--- config.mk ---
export PLATFORM = ihp-sg13g2
export DESIGN_NAME = gb80_oam_dma
export DESIGN_NICKNAME = d
export VERILOG_FILES = /design/src/rtl/gb80_oam_dma.sv
export SDC_FILE = /design/constraint.sdc
export NUM_CORES = 1
export LEC_CHECK = 0
export ABC_AREA = 1
export BUFFER_PORTS_ARGS = -buffer_cell sg13g2_buf_2
export CORE_MARGIN = 22
export CORE_UTILIZATION = 41
export CTS_BUF_LIST = sg13g2_buf_4
export CTS_CLUSTER_SIZE = 8
export DETAILED_ROUTE_END_ITERATION = 16
export GPL_TIMING_DRIVEN = 0
export PLACE_DENSITY = 0.74
export SKIP_CTS_REPAIR_TIMING = 1
export SYNTH_ARGS = -nofsm -noshare
export SYNTH_HDL_FRONTEND = slang
export SYNTH_SLANG_ARGS = --single-unit
--- constraint.sdc ---
create_clock -name i_clk -period 1.3 [get_ports i_clk]
set_input_delay 0.26 -clock i_clk [delete_from_list [all_inputs] [get_ports i_clk]]
set_output_delay 0.26 -clock i_clk [all_outputs]
set_load 0.005 [all_outputs]
--- src/rtl/gb80_oam_dma.sv ---
// gb80_oam_dma
//   OAM DMA controller and memory-bus arbiter between the gb80 CPU memory port
//   and system memory. A CPU write to REG_ADDR latches a source high byte; after
//   START_DELAY clocks the block copies XFER_LEN bytes from {src_hi,8'h00} to
//   DST_BASE, one byte per 4-clock machine cycle. While a copy is pending or
//   running the CPU is limited to HRAM (FF80-FFFE), whose accesses are slotted
//   into the two free phases of each machine cycle.
//
// State table
//   state   | meaning
//   S_IDLE  | no copy; CPU requests (other than REG_ADDR) pass straight to memory
//   S_START | copy requested; counting down START_DELAY clocks
//   S_XFER  | copying; phase 0 reads source, phase 2 writes OAM, 1/3 free for CPU
//
// Ports
//   i_clk, i_reset        clock, synchronous active-low reset
//   i_cpu_rd/wr/addr/wdata CPU request (rd and wr never together)
//   o_cpu_rdata           CPU read data, valid the clock after an accepted read
//   o_cpu_stall           combinational; CPU holds its request while high
//   o_mem_rd/wr/addr/wdata memory request
//   i_mem_rdata           memory read data, valid the clock after o_mem_rd
//   o_dma_active          high in S_START and S_XFER
//
// XFER_LEN must be in 1..256 (the byte index is 8 bits) and START_DELAY >= 1.

module gb80_oam_dma #(
  parameter int unsigned XFER_LEN    = 160,
  parameter logic [15:0] DST_BASE    = 16'hFE00,
  parameter logic [15:0] REG_ADDR    = 16'hFF46,
  parameter int unsigned START_DELAY = 4
) (
  input  logic        i_clk,
  input  logic        i_reset,
  input  logic        i_cpu_rd,
  input  logic        i_cpu_wr,
  input  logic [15:0] i_cpu_addr,
  input  logic [7:0]  i_cpu_wdata,
  output logic [7:0]  o_cpu_rdata,
  output logic        o_cpu_stall,
  output logic        o_mem_rd,
  output logic        o_mem_wr,
  output logic [15:0] o_mem_addr,
  output logic [7:0]  o_mem_wdata,
  input  logic [7:0]  i_mem_rdata,
  output logic        o_dma_active
);

  typedef enum logic [1:0] {
    S_IDLE  = 2'd0,
    S_START = 2'd1,
    S_XFER  = 2'd2
  } state_t;

  localparam int unsigned   DW         = (START_DELAY > 1) ? $clog2(START_DELAY) : 1;
  localparam logic [DW-1:0] DELAY_LOAD = DW'(START_DELAY - 1);
  localparam logic [DW-1:0] DELAY_ONE  = DW'(1);
  localparam logic [7:0]    LAST_IDX   = 8'(XFER_LEN - 1);

  state_t        state_q, state_d;
  logic [1:0]    phase_q, phase_d;
  logic [7:0]    idx_q, idx_d;
  logic [7:0]    src_hi_q, src_hi_d;
  logic [7:0]    reg_ff46_q, reg_ff46_d;
  logic [DW-1:0] delay_q, delay_d;
  logic [7:0]    byte_q, byte_d;
  logic [7:0]    rdata_q, rdata_d;
  logic          rd_pend_q, rd_pend_d;
  logic          dma_active_q, dma_active_d;

  logic cpu_req;
  logic reg_hit;
  logic hram_hit;
  logic dma_slot;
  logic cpu_fwd;
  logic cpu_blocked;

  // Request classification and bus mux
  always_comb begin
    cpu_req  = i_cpu_rd | i_cpu_wr;
    reg_hit  = (i_cpu_addr == REG_ADDR);
    hram_hit = (i_cpu_addr >= 16'hFF80) && (i_cpu_addr <= 16'hFFFE);
    dma_slot = (state_q == S_XFER) && !phase_q[0];

    case (state_q)
      S_IDLE:  cpu_fwd = cpu_req && !reg_hit;
      S_START: cpu_fwd = cpu_req && hram_hit;
      S_XFER:  cpu_fwd = cpu_req && hram_hit && phase_q[0];
      default: cpu_fwd = 1'b0;
    endcase

    cpu_blocked = (state_q != S_IDLE) && cpu_req && !reg_hit && !hram_hit;

    o_mem_rd    = 1'b0;
    o_mem_wr    = 1'b0;
    o_mem_addr  = 16'h0000;
    o_mem_wdata = 8'h00;
    o_cpu_stall = 1'b0;

    // Everything is forced quiet while reset is held, including the
    // combinational CPU pass-through.
    if (i_reset) begin
      o_cpu_stall = (state_q == S_XFER) && cpu_req && hram_hit && !phase_q[0];
      if (dma_slot) begin
        if (phase_q == 2'd0) begin
          o_mem_rd   = 1'b1;
          o_mem_addr = {src_hi_q, idx_q};
        end else begin
          o_mem_wr    = 1'b1;
          o_mem_addr  = DST_BASE + {8'h00, idx_q};
          o_mem_wdata = byte_q;
        end
      end else if (cpu_fwd) begin
        o_mem_rd    = i_cpu_rd;
        o_mem_wr    = i_cpu_wr;
        o_mem_addr  = i_cpu_addr;
        o_mem_wdata = i_cpu_wdata;
      end
    end
  end

  // Next-state logic
  always_comb begin
    state_d    = state_q;
    phase_d    = phase_q;
    idx_d      = idx_q;
    src_hi_d   = src_hi_q;
    reg_ff46_d = reg_ff46_q;
    delay_d    = delay_q;
    byte_d     = byte_q;
    rd_pend_d  = 1'b0;
    // Memory data arrives the clock after the strobe; fold it into the
    // holding register so the CPU keeps seeing it afterwards.
    rdata_d    = rd_pend_q ? i_mem_rdata : rdata_q;

    case (state_q)
      S_START: begin
        if (delay_q == '0) begin
          state_d = S_XFER;
          phase_d = 2'd0;
          idx_d   = 8'h00;
        end else begin
          delay_d = delay_q - DELAY_ONE;
        end
      end
      S_XFER: begin
        phase_d = phase_q + 2'd1;
        if (phase_q == 2'd1) begin
          byte_d = i_mem_rdata;
        end
        if (phase_q == 2'd2) begin
          if (idx_q == LAST_IDX) begin
            state_d = S_IDLE;
            phase_d = 2'd0;
            idx_d   = 8'h00;
          end else begin
            idx_d = idx_q + 8'd1;
          end
        end
      end
      default: ;
    endcase

    // A register write restarts from scratch in any state, and takes priority
    // over the end-of-copy return to idle.
    if (i_cpu_wr && reg_hit) begin
      reg_ff46_d = i_cpu_wdata;
      src_hi_d   = i_cpu_wdata;
      state_d    = S_START;
      delay_d    = DELAY_LOAD;
      phase_d    = 2'd0;
      idx_d      = 8'h00;
    end

    if (i_cpu_rd) begin
      if (reg_hit) begin
        rdata_d = reg_ff46_q;
      end else if (cpu_fwd) begin
        rd_pend_d = 1'b1;
      end else if (cpu_blocked) begin
        rdata_d = 8'hFF;
      end
    end

    dma_active_d = (state_d != S_IDLE);
  end

  always_ff @(posedge i_clk) begin
    if (!i_reset) begin
      state_q      <= S_IDLE;
      phase_q      <= 2'd0;
      idx_q        <= 8'h00;
      src_hi_q     <= 8'h00;
      reg_ff46_q   <= 8'h00;
      delay_q      <= '0;
      byte_q       <= 8'h00;
      rdata_q      <= 8'h00;
      rd_pend_q    <= 1'b0;
      dma_active_q <= 1'b0;
    end else begin
      state_q      <= state_d;
      phase_q      <= phase_d;
      idx_q        <= idx_d;
      src_hi_q     <= src_hi_d;
      reg_ff46_q   <= reg_ff46_d;
      delay_q      <= delay_d;
      byte_q       <= byte_d;
      rdata_q      <= rdata_d;
      rd_pend_q    <= rd_pend_d;
      dma_active_q <= dma_active_d;
    end
  end

  assign o_cpu_rdata  = !i_reset ? 8'h00 : (rd_pend_q ? i_mem_rdata : rdata_q);
  assign o_dma_active = dma_active_q & i_reset;

endmodule

--- ihp-sg13g2_excerpts/config.mk ---
# Some lines of ihp-sg13g2/config.mk
# The design's config.mk overrides what is set with ?=.
export DONT_USE_CELLS += \
sg13g2_lgcp_1 \
sg13g2_sighold \
sg13g2_slgcp_1 \
sg13g2_dfrbp_2
export MIN_ROUTING_LAYER    ?= Metal2
export MAX_ROUTING_LAYER    ?= Metal5
--- ihp-sg13g2_excerpts/tech.lef ---
# Some lines of ihp-sg13g2/lef/sg13g2_tech.lef
LAYER Metal1
  TYPE ROUTING ;
  DIRECTION HORIZONTAL ;
  PITCH 0.42 ;
  WIDTH 0.16 ;
END Metal1
LAYER Metal2
  TYPE ROUTING ;
  DIRECTION VERTICAL ;
  PITCH 0.48 ;
  WIDTH 0.20 ;
END Metal2
LAYER Metal3
  TYPE ROUTING ;
  DIRECTION HORIZONTAL ;
  PITCH 0.42 ;
  WIDTH 0.20 ;
END Metal3
LAYER Metal4
  TYPE ROUTING ;
  DIRECTION VERTICAL ;
  PITCH 0.48 ;
  WIDTH 0.20 ;
END Metal4
LAYER Metal5
  TYPE ROUTING ;
  DIRECTION HORIZONTAL ;
  PITCH 0.42 ;
  WIDTH 0.20 ;
END Metal5
# Some lines of ihp-sg13g2/lef/sg13g2_stdcell.lef
SITE CoreSite
  CLASS CORE ;
  SIZE 0.48 BY 3.78 ;
END CoreSite
--- ihp-sg13g2_excerpts/setRC.tcl ---
# Some lines of ihp-sg13g2/setRC.tcl
# Resistance in kohm and capacitance in pF, per um of wire. Final timing uses extracted values instead.
set_layer_rc -layer Metal2 -resistance 2.53519E-03 -capacitance 1.69121E-04
set_layer_rc -layer Metal3 -resistance 1.54329E-03 -capacitance 1.82832E-04
set_layer_rc -layer Metal4 -resistance 6.31424E-04 -capacitance 1.66454E-04
set_layer_rc -layer Metal5 -resistance 6.84051E-04 -capacitance 8.57431E-05
set_wire_rc -signal -resistance 2.07259E-03 -capacitance 1.73072E-04
set_wire_rc -clock -resistance 2.48603E-03 -capacitance 1.44812E-04
--- ihp-sg13g2_excerpts/cells.lib ---
/* Parts of the Liberty data used for synthesis and timing (excerpt, values as in the source). It
   holds, for a selection of cell families, the type with the most total area after synthesis (run
   1). Some cells of the worst setup path after layout (run 1) are included. Delay tables are given
   for some arcs of that path, cut to the rows and columns near its slews and loads. The other
   tables are samples, cut to their first index points. Other cells, attributes and tables are
   omitted. */
/* ihp-sg13g2/lib/sg13g2_stdcell_typ_1p20V_25C.lib */
library (sg13g2_stdcell_typ_1p20V_25C) {
  delay_model : table_lookup;
  capacitive_load_unit (1,pf);
  leakage_power_unit : "1pW";
  time_unit : "1ns";
  voltage_unit : "1V";
  input_threshold_pct_fall : 50;
  input_threshold_pct_rise : 50;
  nom_temperature : 25;
  nom_voltage : 1.2;
  output_threshold_pct_fall : 50;
  output_threshold_pct_rise : 50;
  slew_lower_threshold_pct_fall : 20;
  slew_lower_threshold_pct_rise : 20;
  slew_upper_threshold_pct_fall : 80;
  slew_upper_threshold_pct_rise : 80;
  operating_conditions (sg13g2_stdcell_typ_1p20V_25C) {
    process : 1;
    temperature : 25;
    voltage : 1.2;
  }
  power_lut_template (POWER_7x7ds1) {
    variable_1 : input_transition_time;
    variable_2 : total_output_net_capacitance;
  }
  lu_table_template (TIMING_DELAY_7x7ds1) {
    variable_1 : input_net_transition;
    variable_2 : total_output_net_capacitance;
  }
  power_lut_template (passive_POWER_7x1ds1) {
    variable_1 : input_transition_time;
  }
  cell (sg13g2_buf_2) {
    area : 9.072;
    pin (X) {
      direction : "output";
      function : "A";
      timing () {
        related_pin : "A";
        timing_sense : positive_unate;
        timing_type : combinational;
        cell_fall (TIMING_DELAY_7x7ds1) {
          index_1 ("0.0186, 0.0966, 0.174");
          index_2 ("0.001, 0.0468, 0.078");
          values ( \
            "0.0610477, 0.122568, 0.157706", \
            "0.0973287, 0.160149, 0.195372", \
            "0.121182, 0.185907, 0.221283" \
          );
        }
      }
    }
    pin (A) {
      direction : "input";
      capacitance : 0.00261926;
    }
  }
  cell (sg13g2_buf_8) {
    area : 23.5872;
    pin (X) {
      direction : "output";
      function : "A";
      timing () {
        related_pin : "A";
        timing_sense : positive_unate;
        timing_type : combinational;
        cell_fall (TIMING_DELAY_7x7ds1) {
          index_1 ("0.0186, 0.0966, 0.174, 0.3294");
          index_2 ("0.001, 0.1872");
          values ( \
            "0.0630408, 0.128584", \
            "0.100198, 0.166951", \
            "0.124937, 0.193854", \
            "0.160674, 0.234479" \
          );
        }
      }
    }
    pin (A) {
      direction : "input";
      capacitance : 0.00856578;
    }
  }
  cell (sg13g2_dfrbpq_1) {
    area : 48.9888;
    cell_leakage_power : 510.516;
    pin (Q) {
      direction : "output";
      function : "IQ";
    }
    pin (CLK) {
      direction : "input";
      capacitance : 0.00276968;
      internal_power () {
        rise_power (passive_POWER_7x1ds1) {
          index_1 ("0.0186, 0.0966");
          values ( \
            "0.0110468, 0.0106605" \
          );
        }
      }
    }
    pin (D) {
      direction : "input";
      capacitance : 0.00141962;
    }
    pin (RESET_B) {
      direction : "input";
      capacitance : 0.00508666;
    }
    ff (IQ,IQN) {
      clear : "RESET_B'";
      clocked_on : "CLK";
      next_state : "D";
    }
  }
  cell (sg13g2_nand2_1) {
    area : 7.2576;
    cell_leakage_power : 81.2456;
    pin (Y) {
      direction : "output";
      function : "!(A*B)";
      timing () {
        related_pin : "B";
        timing_sense : negative_unate;
        timing_type : combinational;
        cell_fall (TIMING_DELAY_7x7ds1) {
          index_1 ("0.0186, 0.0966, 0.174");
          index_2 ("0.001, 0.0234, 0.039");
          values ( \
            "0.0350609, 0.128175, 0.191859", \
            "0.0596944, 0.16506, 0.229528", \
            "0.0739712, 0.196359, 0.264002" \
          );
        }
      }
      internal_power () {
        related_pin : "B";
        rise_power (POWER_7x7ds1) {
          index_1 ("0.0186, 0.0966");
          index_2 ("0.001, 0.0234, 0.039");
          values ( \
            "0.00191815, 0.00206323, 0.00203896", \
            "0.00176814, 0.00192937, 0.00193448" \
          );
        }
      }
    }
    pin (A) {
      direction : "input";
      capacitance : 0.00288593;
    }
    pin (B) {
      direction : "input";
      capacitance : 0.00297812;
    }
  }
  cell (sg13g2_nand2_2) {
    area : 10.8864;
    pin (Y) {
      direction : "output";
      function : "!(A*B)";
      timing () {
        related_pin : "A";
        timing_sense : negative_unate;
        timing_type : combinational;
        cell_rise (TIMING_DELAY_7x7ds1) {
          index_1 ("0.0966, 0.174, 0.3294");
          index_2 ("0.001, 0.0468");
          values ( \
            "0.0389719, 0.129352", \
            "0.0479238, 0.162963", \
            "0.0586559, 0.215349" \
          );
        }
      }
    }
    pin (A) {
      direction : "input";
      capacitance : 0.00559162;
    }
    pin (B) {
      direction : "input";
      capacitance : 0.00571313;
    }
  }
  cell (sg13g2_nor3_2) {
    area : 16.3296;
    pin (Y) {
      direction : "output";
      function : "!(A+B+C)";
      timing () {
        related_pin : "C";
        timing_sense : negative_unate;
        timing_type : combinational;
        cell_rise (TIMING_DELAY_7x7ds1) {
          index_1 ("0.0186, 0.0966, 0.174");
          index_2 ("0.001, 0.0468, 0.078");
          values ( \
            "0.0462979, 0.253526, 0.390759", \
            "0.0695274, 0.282839, 0.420789", \
            "0.0837911, 0.313448, 0.451341" \
          );
        }
      }
    }
    pin (A) {
      direction : "input";
      capacitance : 0.00575969;
    }
    pin (B) {
      direction : "input";
      capacitance : 0.0057518;
    }
    pin (C) {
      direction : "input";
      capacitance : 0.00557185;
    }
  }
  cell (sg13g2_o21ai_1) {
    area : 9.072;
    cell_leakage_power : 126.64;
    pin (Y) {
      direction : "output";
      function : "!((A1+A2)*B1)";
    }
    pin (A1) {
      direction : "input";
      capacitance : 0.00337155;
    }
    pin (A2) {
      direction : "input";
      capacitance : 0.0033406;
    }
    pin (B1) {
      direction : "input";
      capacitance : 0.00320963;
    }
  }
}
Cells and area after synthesis (run 1), for the excerpt's cell types.
Cells by type: dfrbpq_1 (count 40, area of all instances 1959.6 sq um); nand2_1 (count 57, area of all instances 413.7 sq um); o21ai_1 (count 37, area of all instances 335.7 sq um); nand2_2 (count 22, area of all instances 239.5 sq um); buf_8 (count 4, area of all instances 94.3 sq um); buf_2 (count 6, area of all instances 54.4 sq um); nor3_2 (count 2, area of all instances 32.7 sq um); other types (20) (count 187, area of all instances 1609.0 sq um); all cells (count 355, area of all instances 4738.9 sq um).

Slew, load and delay along the final worst setup path (run 1). Loads are pin plus wire capacitance. Wire resistance can move a delay away from a plain table lookup.

Path type: input-to-output. Arrival at the input port: 0.2600 ns.

Arcs: buf_2 (timing arc A->X, transitions rise->rise, wire delay to the input 0.0000 ns, input slew 0.0001 ns, fanout 2, output load 0.0150 pF, arc delay 0.0684 ns, output arrival 0.3284 ns); nand2_2 (timing arc A->Y, transitions rise->fall, wire delay to the input 0.0002 ns, input slew 0.0401 ns, fanout 2, output load 0.0170 pF, arc delay 0.0704 ns, output arrival 0.3991 ns); nor3_2 (timing arc C->Y, transitions fall->rise, wire delay to the input 0.0003 ns, input slew 0.0631 ns, fanout 4, output load 0.0216 pF, arc delay 0.1540 ns, output arrival 0.5533 ns); nand3_1 (timing arc B->Y, transitions rise->fall, wire delay to the input 0.0005 ns, input slew 0.1673 ns, fanout 3, output load 0.0174 pF, arc delay 0.2100 ns, output arrival 0.7638 ns); nand2_2 (timing arc A->Y, transitions fall->rise, wire delay to the input 0.0004 ns, input slew 0.1766 ns, fanout 1, output load 0.0085 pF, arc delay 0.0671 ns, output arrival 0.8313 ns); nand2_2 (timing arc A->Y, transitions rise->fall, wire delay to the input 0.0001 ns, input slew 0.0538 ns, fanout 7, output load 0.0449 pF, arc delay 0.1419 ns, output arrival 0.9733 ns); buf_8 (timing arc A->X, transitions fall->fall, wire delay to the input 0.0009 ns, input slew 0.1458 ns, fanout 2, output load 0.0283 pF, arc delay 0.1258 ns, output arrival 1.1000 ns); buf_16 (timing arc A->X, transitions fall->fall, wire delay to the input 0.0006 ns, input slew 0.0304 ns, fanout 8, output load 0.0393 pF, arc delay 0.0754 ns, output arrival 1.1760 ns); nand3_1 (timing arc A->Y, transitions fall->rise, wire delay to the input 0.0003 ns, input slew 0.0234 ns, fanout 1, output load 0.0038 pF, arc delay 0.0352 ns, output arrival 1.2116 ns); nand2_1 (timing arc B->Y, transitions rise->fall, wire delay to the input 0.0000 ns, input slew 0.0596 ns, fanout 1, output load 0.0057 pF, arc delay 0.0691 ns, output arrival 1.2806 ns); buf_2 (timing arc A->X, transitions fall->fall, wire delay to the input 0.0001 ns, input slew 0.0468 ns, fanout 1, output load 0.0084 pF, arc delay 0.0842 ns, output arrival 1.3649 ns).

Arrival time: 1.3650 ns. Data required time: 1.0400 ns. Path slack: -0.3250 ns.

==> metrics.md, run 1 <==
| Metric | Value |
|---|---|
| Status | `complete, but fails checks` |
| Failing checks | `negative setup slack` |
| # Taps | `0` |
| Hold Path Origin | `i_cpu_wdata[0]` |
| Worst Tran Pin Value | `0.224 ns` |
| Syn avg cell area | `13.3 um^2` |
| Placement Setup Slack | `-0.498 ns` |
| Htree depth | `3` |
| Peak VDD IR | `5.56 mV` |
| Final ANT Viol Nets | `0` |
| Reg-to-reg endpoint | `byte_q[1]` |
| Max Cap Viol | `0` |
| Cell row count | `28` |
| Final Instance Count excl. Fillers | `519` |
| Overall via count from detail_route | `2885` |
| Syn Std Cell Area | `4740 um^2` |
| Startpoint Class | `input port` |
| Final Hold Vio Count | `0` |
| Worst skew pair latency | `0.23 ns` |
| Largest net degree at the start of global routing | `9` |
| Layout net count | `557` |
| Antenna violations before repair | `0` |
| Critical path arrival | `1.37 ns` |
| Core region area | `11300 um^2` |
| Port Buffers | `70` |
| Clk root buf | `buf_4` |
| Final Power | `0.00258 W` |
| DIE WIDTH | `152 um` |
| GRT overflow | `0` |
| Gr usage total | `0.0740` |
| Fin crit period | `1.63 ns` |
| Fin. max-slew vios | `0` |
| Pwr per Cell Area | `392 nW/um^2` |
| Iteration-0 DRC Markers | `185` |
| Setup_tns | `-7.90 ns` |
| CP max FO | `8` |
| Post-Syn Instances | `355` |
| CTS tree | `built` |
| Die ar. | `23000 um^2` |
| Routed wire length | `13200 um` |
| Wire per inst | `25.5 um` |
| CTS Buf Count | `9` |
| Fin crit share | `1.25` |
| CP endpoint kind | `output pin` |
| LEAKAGE | `334 nW` |
| Post-route setup slack | `-0.325 ns` |
| Hold crit path type | `input port to flop` |
| Die height | `152 um` |
| Post-synth top area share | `0.414` |
| Layout cell share with drive strength beyond 1 | `0.345` |
| Yosys warns | `1` |
| Synth area leaders | `dfrbpq_1 41%, nand2_1 8.7%, o21ai_1 7.1%` |
| Antenna diode count | `0` |
| First-pass GRT wire length | `19200 um` |
| Reg2reg setup slack | `0.09 ns` |
| Hold path cells | `3` |
| Worst R2R Start | `phase_q[1]` |
| Critical path type | `input port to output pin` |
| Post-DP HPWL | `10500 um` |
| Vias/cell | `5.56` |
| Clk pin slew, worst setup/hold paths | `0.04 ns` |
| Netlist cell types | `27` |
| Clock skew | `0.00855 ns` |
| FF+latch count, synth | `40` |
| GPL Wtd Cong | `0.549` |
| Worst reg2reg path depth | `9` |
| Hold endpoint | `reg_ff46_q[0]` |
| Rel. slew slack | `0.911` |
| Number of max-fanout violations in the final report | `0` |
| Bufs on Longest Clock Path | `2` |
| Ports | `72` |
| DP Cell Count | `482` |
| Area leader, netlist | `dfrbpq_1` |
| Vias in the first global route | `2878` |
| Final setup viols | `27` |
| RSZ-0062 raised after global routing | `true` |
| Achievable Freq | `615 MHz` |
| # DRC | `0` |
| Sequential share of the synthesized area | `0.414` |
| Initial core utilization | `0.418` |
| Worst Path Required | `1.04 ns` |
| Pre-antenna DRT Iters | `4` |
| CTS sink count | `40` |
| Area grow syn2layout | `39.2%` |
## power breakdown
group          internal [W]  switching [W]
Combinational      0.000172       0.000175
Sequential          0.00169     0.00000623
Clock              0.000254       0.000285
Total               0.00212       0.000466
## routing by layer
| layer | vias to the layer above | track usage | wire, um |
|---|---|---|---|
| Metal1 | 1489 | - | - |
| Metal5 | - | 0 | 41 |
| Metal4 | 3 | 0.00495 | 780 |
| Metal3 | 106 | 0.113 | 5590 |
| Metal2 | 1287 | 0.188 | 6830 |
## cells by family after synthesis
group	count (synthesis)	synth area share
other	1	0.00153
AOI/OAI and AO/OA	80	0.171
buffers and inverters	50	0.0835
and+or+nand+nor	184	0.330
DFF	40	0.414
## how the worst max path moves through the flow
stage,end,startpoint,depth (start not counted)
after detailed placement,o_mem_addr[10],i_cpu_addr[10],11
after global routing,o_mem_addr[0],i_cpu_addr[10],11
after floorplan,o_mem_addr[10],i_cpu_addr[13],8
final,o_mem_addr[0],i_cpu_addr[10],11
after global placement,o_mem_addr[0],i_cpu_addr[10],10
after CTS,o_cpu_stall,state_q[1],11
## layout by cell type (no fill, tap or decap), drive strengths merged
cell type / Yosys / final
o21ai: 37 / 37
buf: 16 / 141
a21o: 1 / 1
nand2: 79 / 79
and2: 2 / 2
inv: 34 / 34
nand2b: 10 / 10
nor4: 2 / 2
tiehi: 1 / 40
a22oi: 9 / 9
nor3: 18 / 18
and3: 2 / 2
nor2b: 4 / 4
nor2: 47 / 47
nand4: 1 / 1
dfrbpq: 40 / 40
nand3: 19 / 19
a21oi: 33 / 33
## registers in the layout (all words and copies together), names as in the netlist
name and flops:
rd_pend_q 1, byte_q 8, delay_q 2, state_q 2
phase_q 2, idx_q 8, rdata_q 8, reg_ff46_q 8
dma_active_q 1
## cells in the mapped netlist
cell       n
a21o_1     1
a21oi_1   21
a21oi_2   12
a22oi_1    9
and2_1     2
and3_1     2
buf_1      5
buf_2      6
buf_4      1
buf_8      4
dfrbpq_1  40
inv_1     28
inv_2      6
nand2_1   57
nand2_2   22
nand2b_1  10
nand3_1   19
nand4_1    1
nor2_1    43
nor2_2     4
nor2b_1    3
nor2b_2    1
nor3_1    16
nor3_2     2
nor4_1     2
o21ai_1   37
tiehi      1
## worst max-delay path, stage by stage
cell	delay [ns]
buf_2	0.07
nand2_2	0.07
nor3_2	0.15
nand3_1	0.21
nand2_2	0.07
nand2_2	0.14
buf_8	0.13
buf_16	0.08
nand3_1	0.04
nand2_1	0.07
buf_2	0.08
## area by class of cell
cell class                      instances  area (um^2)
Fill cell                             657         4730
Buffer                                 16          234
Inverter                               34          203
Tie cell                               40          290
Timing Repair Buffer                  116         1320
Sequential cell                        40         1960
Clock buffer                            9          131
Multi-Input combinational cell        264         2460
## stage by stage
| stage | utilization | hold slack [ns] | instance area, um^2 |
|---|---|---|---|
| after floorplan | - | 0.265 | 5020 |
| after global placement | 0.499 | 0.278 | 5660 |
| after detailed placement | 0.511 | 0.285 | 5790 |
| after CTS | 0.522 | 0.221 | 5920 |
| after global routing | 0.582 | 0.229 | 6600 |
| final | 0.582 | 0.230 | 6600 |
Power figures use the tool's default switching activity.
==> run 2, diff against run 1 <==
==> constraint.sdc (replaced) <==
create_clock -name i_clk -period 1.8 [get_ports i_clk]
set_input_delay 0.36 -clock i_clk [delete_from_list [all_inputs] [get_ports i_clk]]
set_output_delay 0.36 -clock i_clk [all_outputs]
set_load 0.005 [all_outputs]
==> run 2 against run 1 <==
Against the previous run: the flow still finishes with violations (negative setup slack); clock-buffer cell count is the same; via count decreased by 0.97%; sequential power fell by 28%; first-iteration DRC count fell by 7.6%; core utilization is 2.0 points lower; register-to-register slack improved by 0.35 ns; wire length down 2.5%; design area down 3.4%; clock power shrank 28%; combinational power shrank 32%; critical endpoint is now o_mem_wdata[4].
==> metrics.md, run 2 (synthesized netlist as in run 1, its figures left out) <==
| Metric | Value |
|---|---|
| Area grow syn2layout | `34.5%` |
| Critical Path End | `o_mem_wdata[4]` |
| Power Internal | `0.00152 W` |
| Worst setup path start | `i_cpu_addr[10]` |
| Bufs on Longest Clock Path | `2` |
| Initial core utilization | `0.418` |
| Vias/cell | `5.57` |
| GRT overflow | `0` |
| Worst skew pair latency | `0.23 ns` |
| Reg-to-reg endpoint | `byte_q[1]` |
| CTS Buf Count | `9` |
| Sw Share | `0.179` |
| Post-route setup slack | `-0.00729 ns` |
| CP max FO | `7` |
| Layout net count | `551` |
| Post-DP HPWL | `10500 um` |
| Uppermost layer routed | `Metal4` |
| Routed wire length | `12900 um` |
| Iteration-0 DRC Markers | `171` |
| DIE WIDTH | `152 um` |
| Largest net degree at the start of global routing | `9` |
| Critical path type | `input port to output pin` |
| GPL Wtd Cong | `0.549` |
| Core region area | `11300 um^2` |
| Comb pwr share | `0.128` |
| Hold slack | `0.296 ns` |
| Worst Tran Pin Value | `0.271 ns` |
| Part of the power in the clock network | `0.209` |
| Worst reg2reg path depth | `9` |
| Fin. max-slew vios | `0` |
| Cell row count | `28` |
| Htree depth | `3` |
| FILL cells | `673` |
| Metal2 WL | `6690 um` |
| WL Metal4 | `613 um` |
| CTS sink count | `40` |
| Status | `complete, but fails checks` |
| Clock skew | `0.00900 ns` |
| Achievable Freq | `553 MHz` |
| Clk pin slew, worst setup/hold paths | `0.04 ns` |
| Final ANT Viol Nets | `0` |
| Pre-antenna DRT Iters | `4` |
| CP endpoint kind | `output pin` |
| Final Hold Vio Count | `0` |
| Fin crit period | `1.81 ns` |
| Switching power | `0.000331 W` |
| Seq pwr share | `0.663` |
| Layout cell share with drive strength beyond 1 | `0.310` |
| Worst R2R Start | `phase_q[1]` |
| Failing checks | `negative setup slack` |
| Worst Path Required | `1.44 ns` |
| Max Cap Viol | `0` |
| Rel. slew slack | `0.892` |
| Startpoint Class | `input port` |
| Peak VDD IR | `3.51 mV` |
| CTS tree | `built` |
| Clk root buf | `buf_4` |
| Cell area after layout | `6380 um^2` |
| Antenna violations before repair | `0` |
| Critical path arrival | `1.45 ns` |
| Area post-placement | `5790 um^2` |
| RSZ-0062 raised after global routing | `true` |
| Number of max-fanout violations in the final report | `0` |
| Wire per inst | `25.2 um` |
| Ports | `72` |
| Die height | `152 um` |
| # Taps | `0` |
| Metal3 wire len | `5600 um` |
| # DRC | `0` |
| Antenna diode count | `0` |
| Pwr per Cell Area | `290 nW/um^2` |
| Commonest non-fill, non-tap cells in the layout | `77 x buf_2, 54 x nand2_1, 43 x nor2_1, 40 x tiehi, 39 x dfrbpq_1` |
| Final setup viols | `3` |
| Fin crit share | `1.00` |
| Overall via count from detail_route | `2857` |
| Port Buffers | `70` |
| Reg2reg setup slack | `0.44 ns` |
| Most common cell after layout, fill and taps aside | `buf_2` |
| Gr usage total | `0.0740` |
| LEAKAGE | `341 nW` |
| Placement Setup Slack | `-0.198 ns` |
| Hold crit path type | `flop to flop` |
| Vias in the first global route | `2878` |
| First-pass GRT wire length | `19200 um` |
| Die ar. | `23000 um^2` |
[run 2: cell count changes in the layout (fill, tap and decap cells not counted), sizes merged]
cell	previous run	this run
buf	141	135
[run 2: power groups by stage]
| stage | sequential [W] | clock, W | combinational (W) |
|---|---|---|---|
| 4_1_cts | 0.00123 | 0.000396 | 0.000203 |
| 2_1_floorplan | 0.00124 | 0 | 0.0000994 |
| 5_1_grt | 0.00123 | 0.000426 | 0.000257 |
| 3_5_place_dp | 0.00124 | 0 | 0.000202 |
| 6_report | 0.00123 | 0.000388 | 0.000237 |
| 3_3_place_gp | 0.00124 | 0 | 0.000190 |
[run 2: worst min-delay path by stage]
stage	slack (ns)	to	start	cells past startpoint
floorplan	0.27	byte_q[0]	byte_q[0]	2
global placement	0.28	byte_q[6]	byte_q[6]	2
detailed placement	0.28	byte_q[6]	byte_q[6]	2
CTS	0.30	byte_q[6]	byte_q[6]	2
global route	0.32	byte_q[3]	byte_q[3]	2
finish	0.30	byte_q[3]	byte_q[3]	2
[run 2: routing by layer]
layer / track usage / vias up
Metal1: - / 1471
Metal2: 0.188 / 1294
Metal3: 0.113 / 92
Metal4: 0.00495 / 0
Metal5: 0 / -
[run 2: area by class of cell]
cell class / count / area (um^2) / share of cell area
inverters: 34 / 196 / 0.0307
repair buffers: 110 / 1180 / 0.186
tie cells: 40 / 290 / 0.0455
flip-flops and latches: 40 / 1960 / 0.308
plain buffers: 16 / 200 / 0.0313
clock buffers: 9 / 131 / 0.0205
multi-input cells: 264 / 2410 / 0.379
[run 2: metrics by stage]
stage,power (W),setup TNS (ns),cells,utilization
finish,0.00185,-0.0124,513,0.563
global route,0.00191,-1.02,513,0.563
CTS,0.00182,-4.28,491,0.522
detailed placement,0.00144,-3.82,482,0.511
global placement,0.00143,0,464,0.499
floorplan,0.00134,0,394,-
[run 2: critical path: stages]
cell	delay, ns
buf_2	0.07
nand2_2	0.07
nor3_2	0.15
nand3_1	0.21
nand2_2	0.07
nand2_2	0.14
buf_8	0.12
buf_2	0.09
nand2_2	0.04
a21oi_2	0.05
buf_2	0.08
==> run 3, diff against run 2 <==
--- a/config.mk
+++ b/config.mk
@@ -5,7 +5,6 @@
 export SDC_FILE = /design/constraint.sdc
 export NUM_CORES = 1
 export LEC_CHECK = 0
-export ABC_AREA = 1
 export BUFFER_PORTS_ARGS = -buffer_cell sg13g2_buf_2
 export CORE_MARGIN = 22
 export CORE_UTILIZATION = 41
==> run 3 against run 2 <==
Against the previous run: the flow still finishes with violations (negative setup slack); flip-flop and latch count is the same; wire length rose by 1.6%; fmax decreased by 2.4%; power fell by 2.6%; largest power group unchanged; critical path type unchanged; non-clock buffer count rose by 5; sequential power hardly changed.
==> metrics.md, run 3 <==
| Metric | Value |
|---|---|
| Comb pwr share | `0.112` |
| Post-Syn Instances | `343` |
| Die ar. | `23100 um^2` |
| Gr usage total | `0.0724` |
| Clock skew | `0.00750 ns` |
| GRT overflow | `0` |
| Reg-to-reg endpoint | `byte_q[6]` |
| Routed wire length | `13100 um` |
| Post-layout util | `0.562` |
| Hold path cells | `3` |
| Rel. slew slack | `0.876` |
| Most common cell after layout, fill and taps aside | `buf_2` |
| CP delay by family, top | `simple AND/OR/NAND/NOR gates` |
| Slowest CP cell | `or4_1` |
| Initial core utilization | `0.420` |
| Worst setup path start | `i_cpu_addr[5]` |
| Core region area | `11400 um^2` |
| First-pass GRT wire length | `18600 um` |
| FF+latch count, synth | `40` |
| LEAKAGE | `348 nW` |
| Placement Setup Slack | `-0.296 ns` |
| WL Metal4 | `625 um` |
| Syn Std Cell Area | `4780 um^2` |
| Number of max-fanout violations in the final report | `0` |
| Slowest Stage Delay on Critical Path | `0.20 ns` |
| # DRC | `0` |
| Hold endpoint | `reg_ff46_q[5]` |
| Switching power | `0.000312 W` |
| Sw Share | `0.173` |
| Main flop type after synthesis | `dfrbpq_1` |
| Peak VDD IR | `2.60 mV` |
| Clk root buf | `buf_4` |
| Port Buffers | `70` |
| Post-synth top area share | `0.410` |
| DIE WIDTH | `152 um` |
| Overall via count from detail_route | `2913` |
| Critical path buffer and inverter count | `5` |
| Htree depth | `3` |
| Antenna violations before repair | `0` |
| Bufs on Longest Clock Path | `2` |
| Layout net count | `537` |
| Worst reg2reg path depth | `8` |
| Commonest non-fill, non-tap cells in the layout | `78 x buf_2, 52 x o21ai_1, 42 x nand2_1, 40 x tiehi, 38 x dfrbpq_1` |
| CTS sink count | `40` |
| Ports | `72` |
| Max Cap Viol | `0` |
| Worst R2R Start | `state_q[1]` |
| Netlist cell types | `31` |
| CTS Buf Count | `9` |
| Synth area leaders | `dfrbpq_1 41%, o21ai_1 9.9%, nand2_1 6.4%` |
| Largest net degree at the start of global routing | `9` |
| Area leader, netlist | `dfrbpq_1` |
| Pwr per Cell Area | `282 nW/um^2` |
| Critical path type | `input port to output pin` |
| Hold crit path type | `input port to flop` |
| Fin crit share | `1.03` |
| Power Internal | `0.00149 W` |
| Yosys warns | `1` |
| # Taps | `0` |
| Metal2 WL | `7130 um` |
| Final Power | `0.00180 W` |
| Final ANT Viol Nets | `0` |
| Failing checks | `negative setup slack` |
| GPL Wtd Cong | `0.512` |
| Seq pwr share | `0.670` |
| Iteration-0 DRC Markers | `245` |
| Worst Path Required | `1.44 ns` |
| Achievable Freq | `540 MHz` |
| Fin. max-slew vios | `0` |
| Vias in the first global route | `2758` |
| Pre-antenna DRT Iters | `5` |
| Layout cell share with drive strength beyond 1 | `0.238` |
| Fin crit period | `1.85 ns` |
| Final Hold Vio Count | `0` |
| Die height | `152 um` |
| Antenna diode count | `0` |
| Area grow syn2layout | `33.8%` |
| Final setup viols | `20` |
| Hold slack | `0.307 ns` |
| Count leader, synth | `o21ai_1` |
| Hold Path Origin | `i_cpu_wdata[5]` |
| Part of the power in the clock network | `0.218` |
| Worst Tran Pin Value | `0.311 ns` |
| CP max FO | `5` |
| Cell row count | `28` |
| Post-route setup slack | `-0.0520 ns` |
| Top cells by count, synth | `52 x o21ai_1, 42 x nand2_1, 40 x dfrbpq_1, 30 x inv_1, 28 x nor2_1` |
| Clk pin slew, worst setup/hold paths | `0.04 ns` |
| CTS tree | `built` |
| RSZ-0062 raised after global routing | `true` |
| Status | `complete, but fails checks` |
| Critical path arrival | `1.49 ns` |
| Syn avg cell area | `13.9 um^2` |
| Setup_tns | `-0.736 ns` |
| Wire per inst | `26.3 um` |
| Metal3 wire len | `5360 um` |
| Post-DP HPWL | `10300 um` |
| CP endpoint kind | `output pin` |
| Worst skew pair latency | `0.23 ns` |
| Reg2reg setup slack | `0.42 ns` |
| CP cell instances | `buf_16 > or4_1 > or4_1 > or2_1 > a22oi_1 > buf_4 > buf_8 > buf_2 > o21ai_1 > buf_2` |
| Startpoint Class | `input port` |
| Sequential share of the synthesized area | `0.410` |
| Vias/cell | `5.84` |
[run 3: through the flow]
stage,instances,area (um^2)
2_1_floorplan,382,5060
3_3_place_gp,452,5700
3_5_place_dp,472,5840
4_1_cts,481,5970
5_1_grt,499,6390
6_report,499,6390
[run 3: per-layer routing]
metal / vias up / part of all wire / global-route usage
Metal4: 0 / 0.048 / 0
Metal2: 1328 / 0.54 / 0.194
Metal1: 1470 / - / -
Metal3: 115 / 0.41 / 0.107
Metal5: - / 0 / 0
[run 3: layout make-up]
| cell class | instances | area (um^2) |
|---|---|---|
| clock buffer | 9 | 131 |
| fill | 646 | 4990 |
| multi-input combinational | 249 | 2440 |
| tie | 40 | 290 |
| timing repair buffer | 109 | 1160 |
| inverter | 30 | 163 |
| sequential | 40 | 1960 |
| buffer | 22 | 241 |
[run 3: tightest hold or removal path: cells and delay by family]
family                 cells  cell delay, ns
AO/OA/AOI/OAI              1            0.05
AND/OR/NAND/NOR            1            0.03
buffers and inverters      1            0.06
[run 3: how the worst max path moves through the flow]
stage,slack [ns],cells past startpoint,endpoint
4_1_cts,-0.36,11,o_mem_addr[5]
3_5_place_dp,-0.30,10,o_mem_addr[5]
2_1_floorplan,0.25,7,o_mem_addr[0]
3_3_place_gp,-0.06,9,o_mem_addr[10]
5_1_grt,-0.15,11,o_mem_addr[5]
6_report,-0.05,10,o_mem_addr[10]
[run 3: power groups by stage]
stage | clock (W) | sequential [W] | combinational, W
floorplan | 0 | 0.00122 | 0.0000829
global placement | 0 | 0.00122 | 0.000164
detailed placement | 0 | 0.00122 | 0.000171
CTS | 0.000398 | 0.00121 | 0.000172
global route | 0.000431 | 0.00121 | 0.000218
finish | 0.000393 | 0.00121 | 0.000201
[run 3: cells by family (layout without fill, tap and decap cells)]
| group | count (synthesis) | in the layout | share of synthesized area |
|---|---|---|---|
| compound gates | 91 | 91 | 0.187 |
| flops | 40 | 40 | 0.410 |
| other cells | 1 | 40 | 0.00152 |
| buf+inv | 53 | 170 | 0.0877 |
| simple gates | 144 | 144 | 0.263 |
| xor+xnor | 4 | 4 | 0.0122 |
| mux | 10 | 10 | 0.0380 |
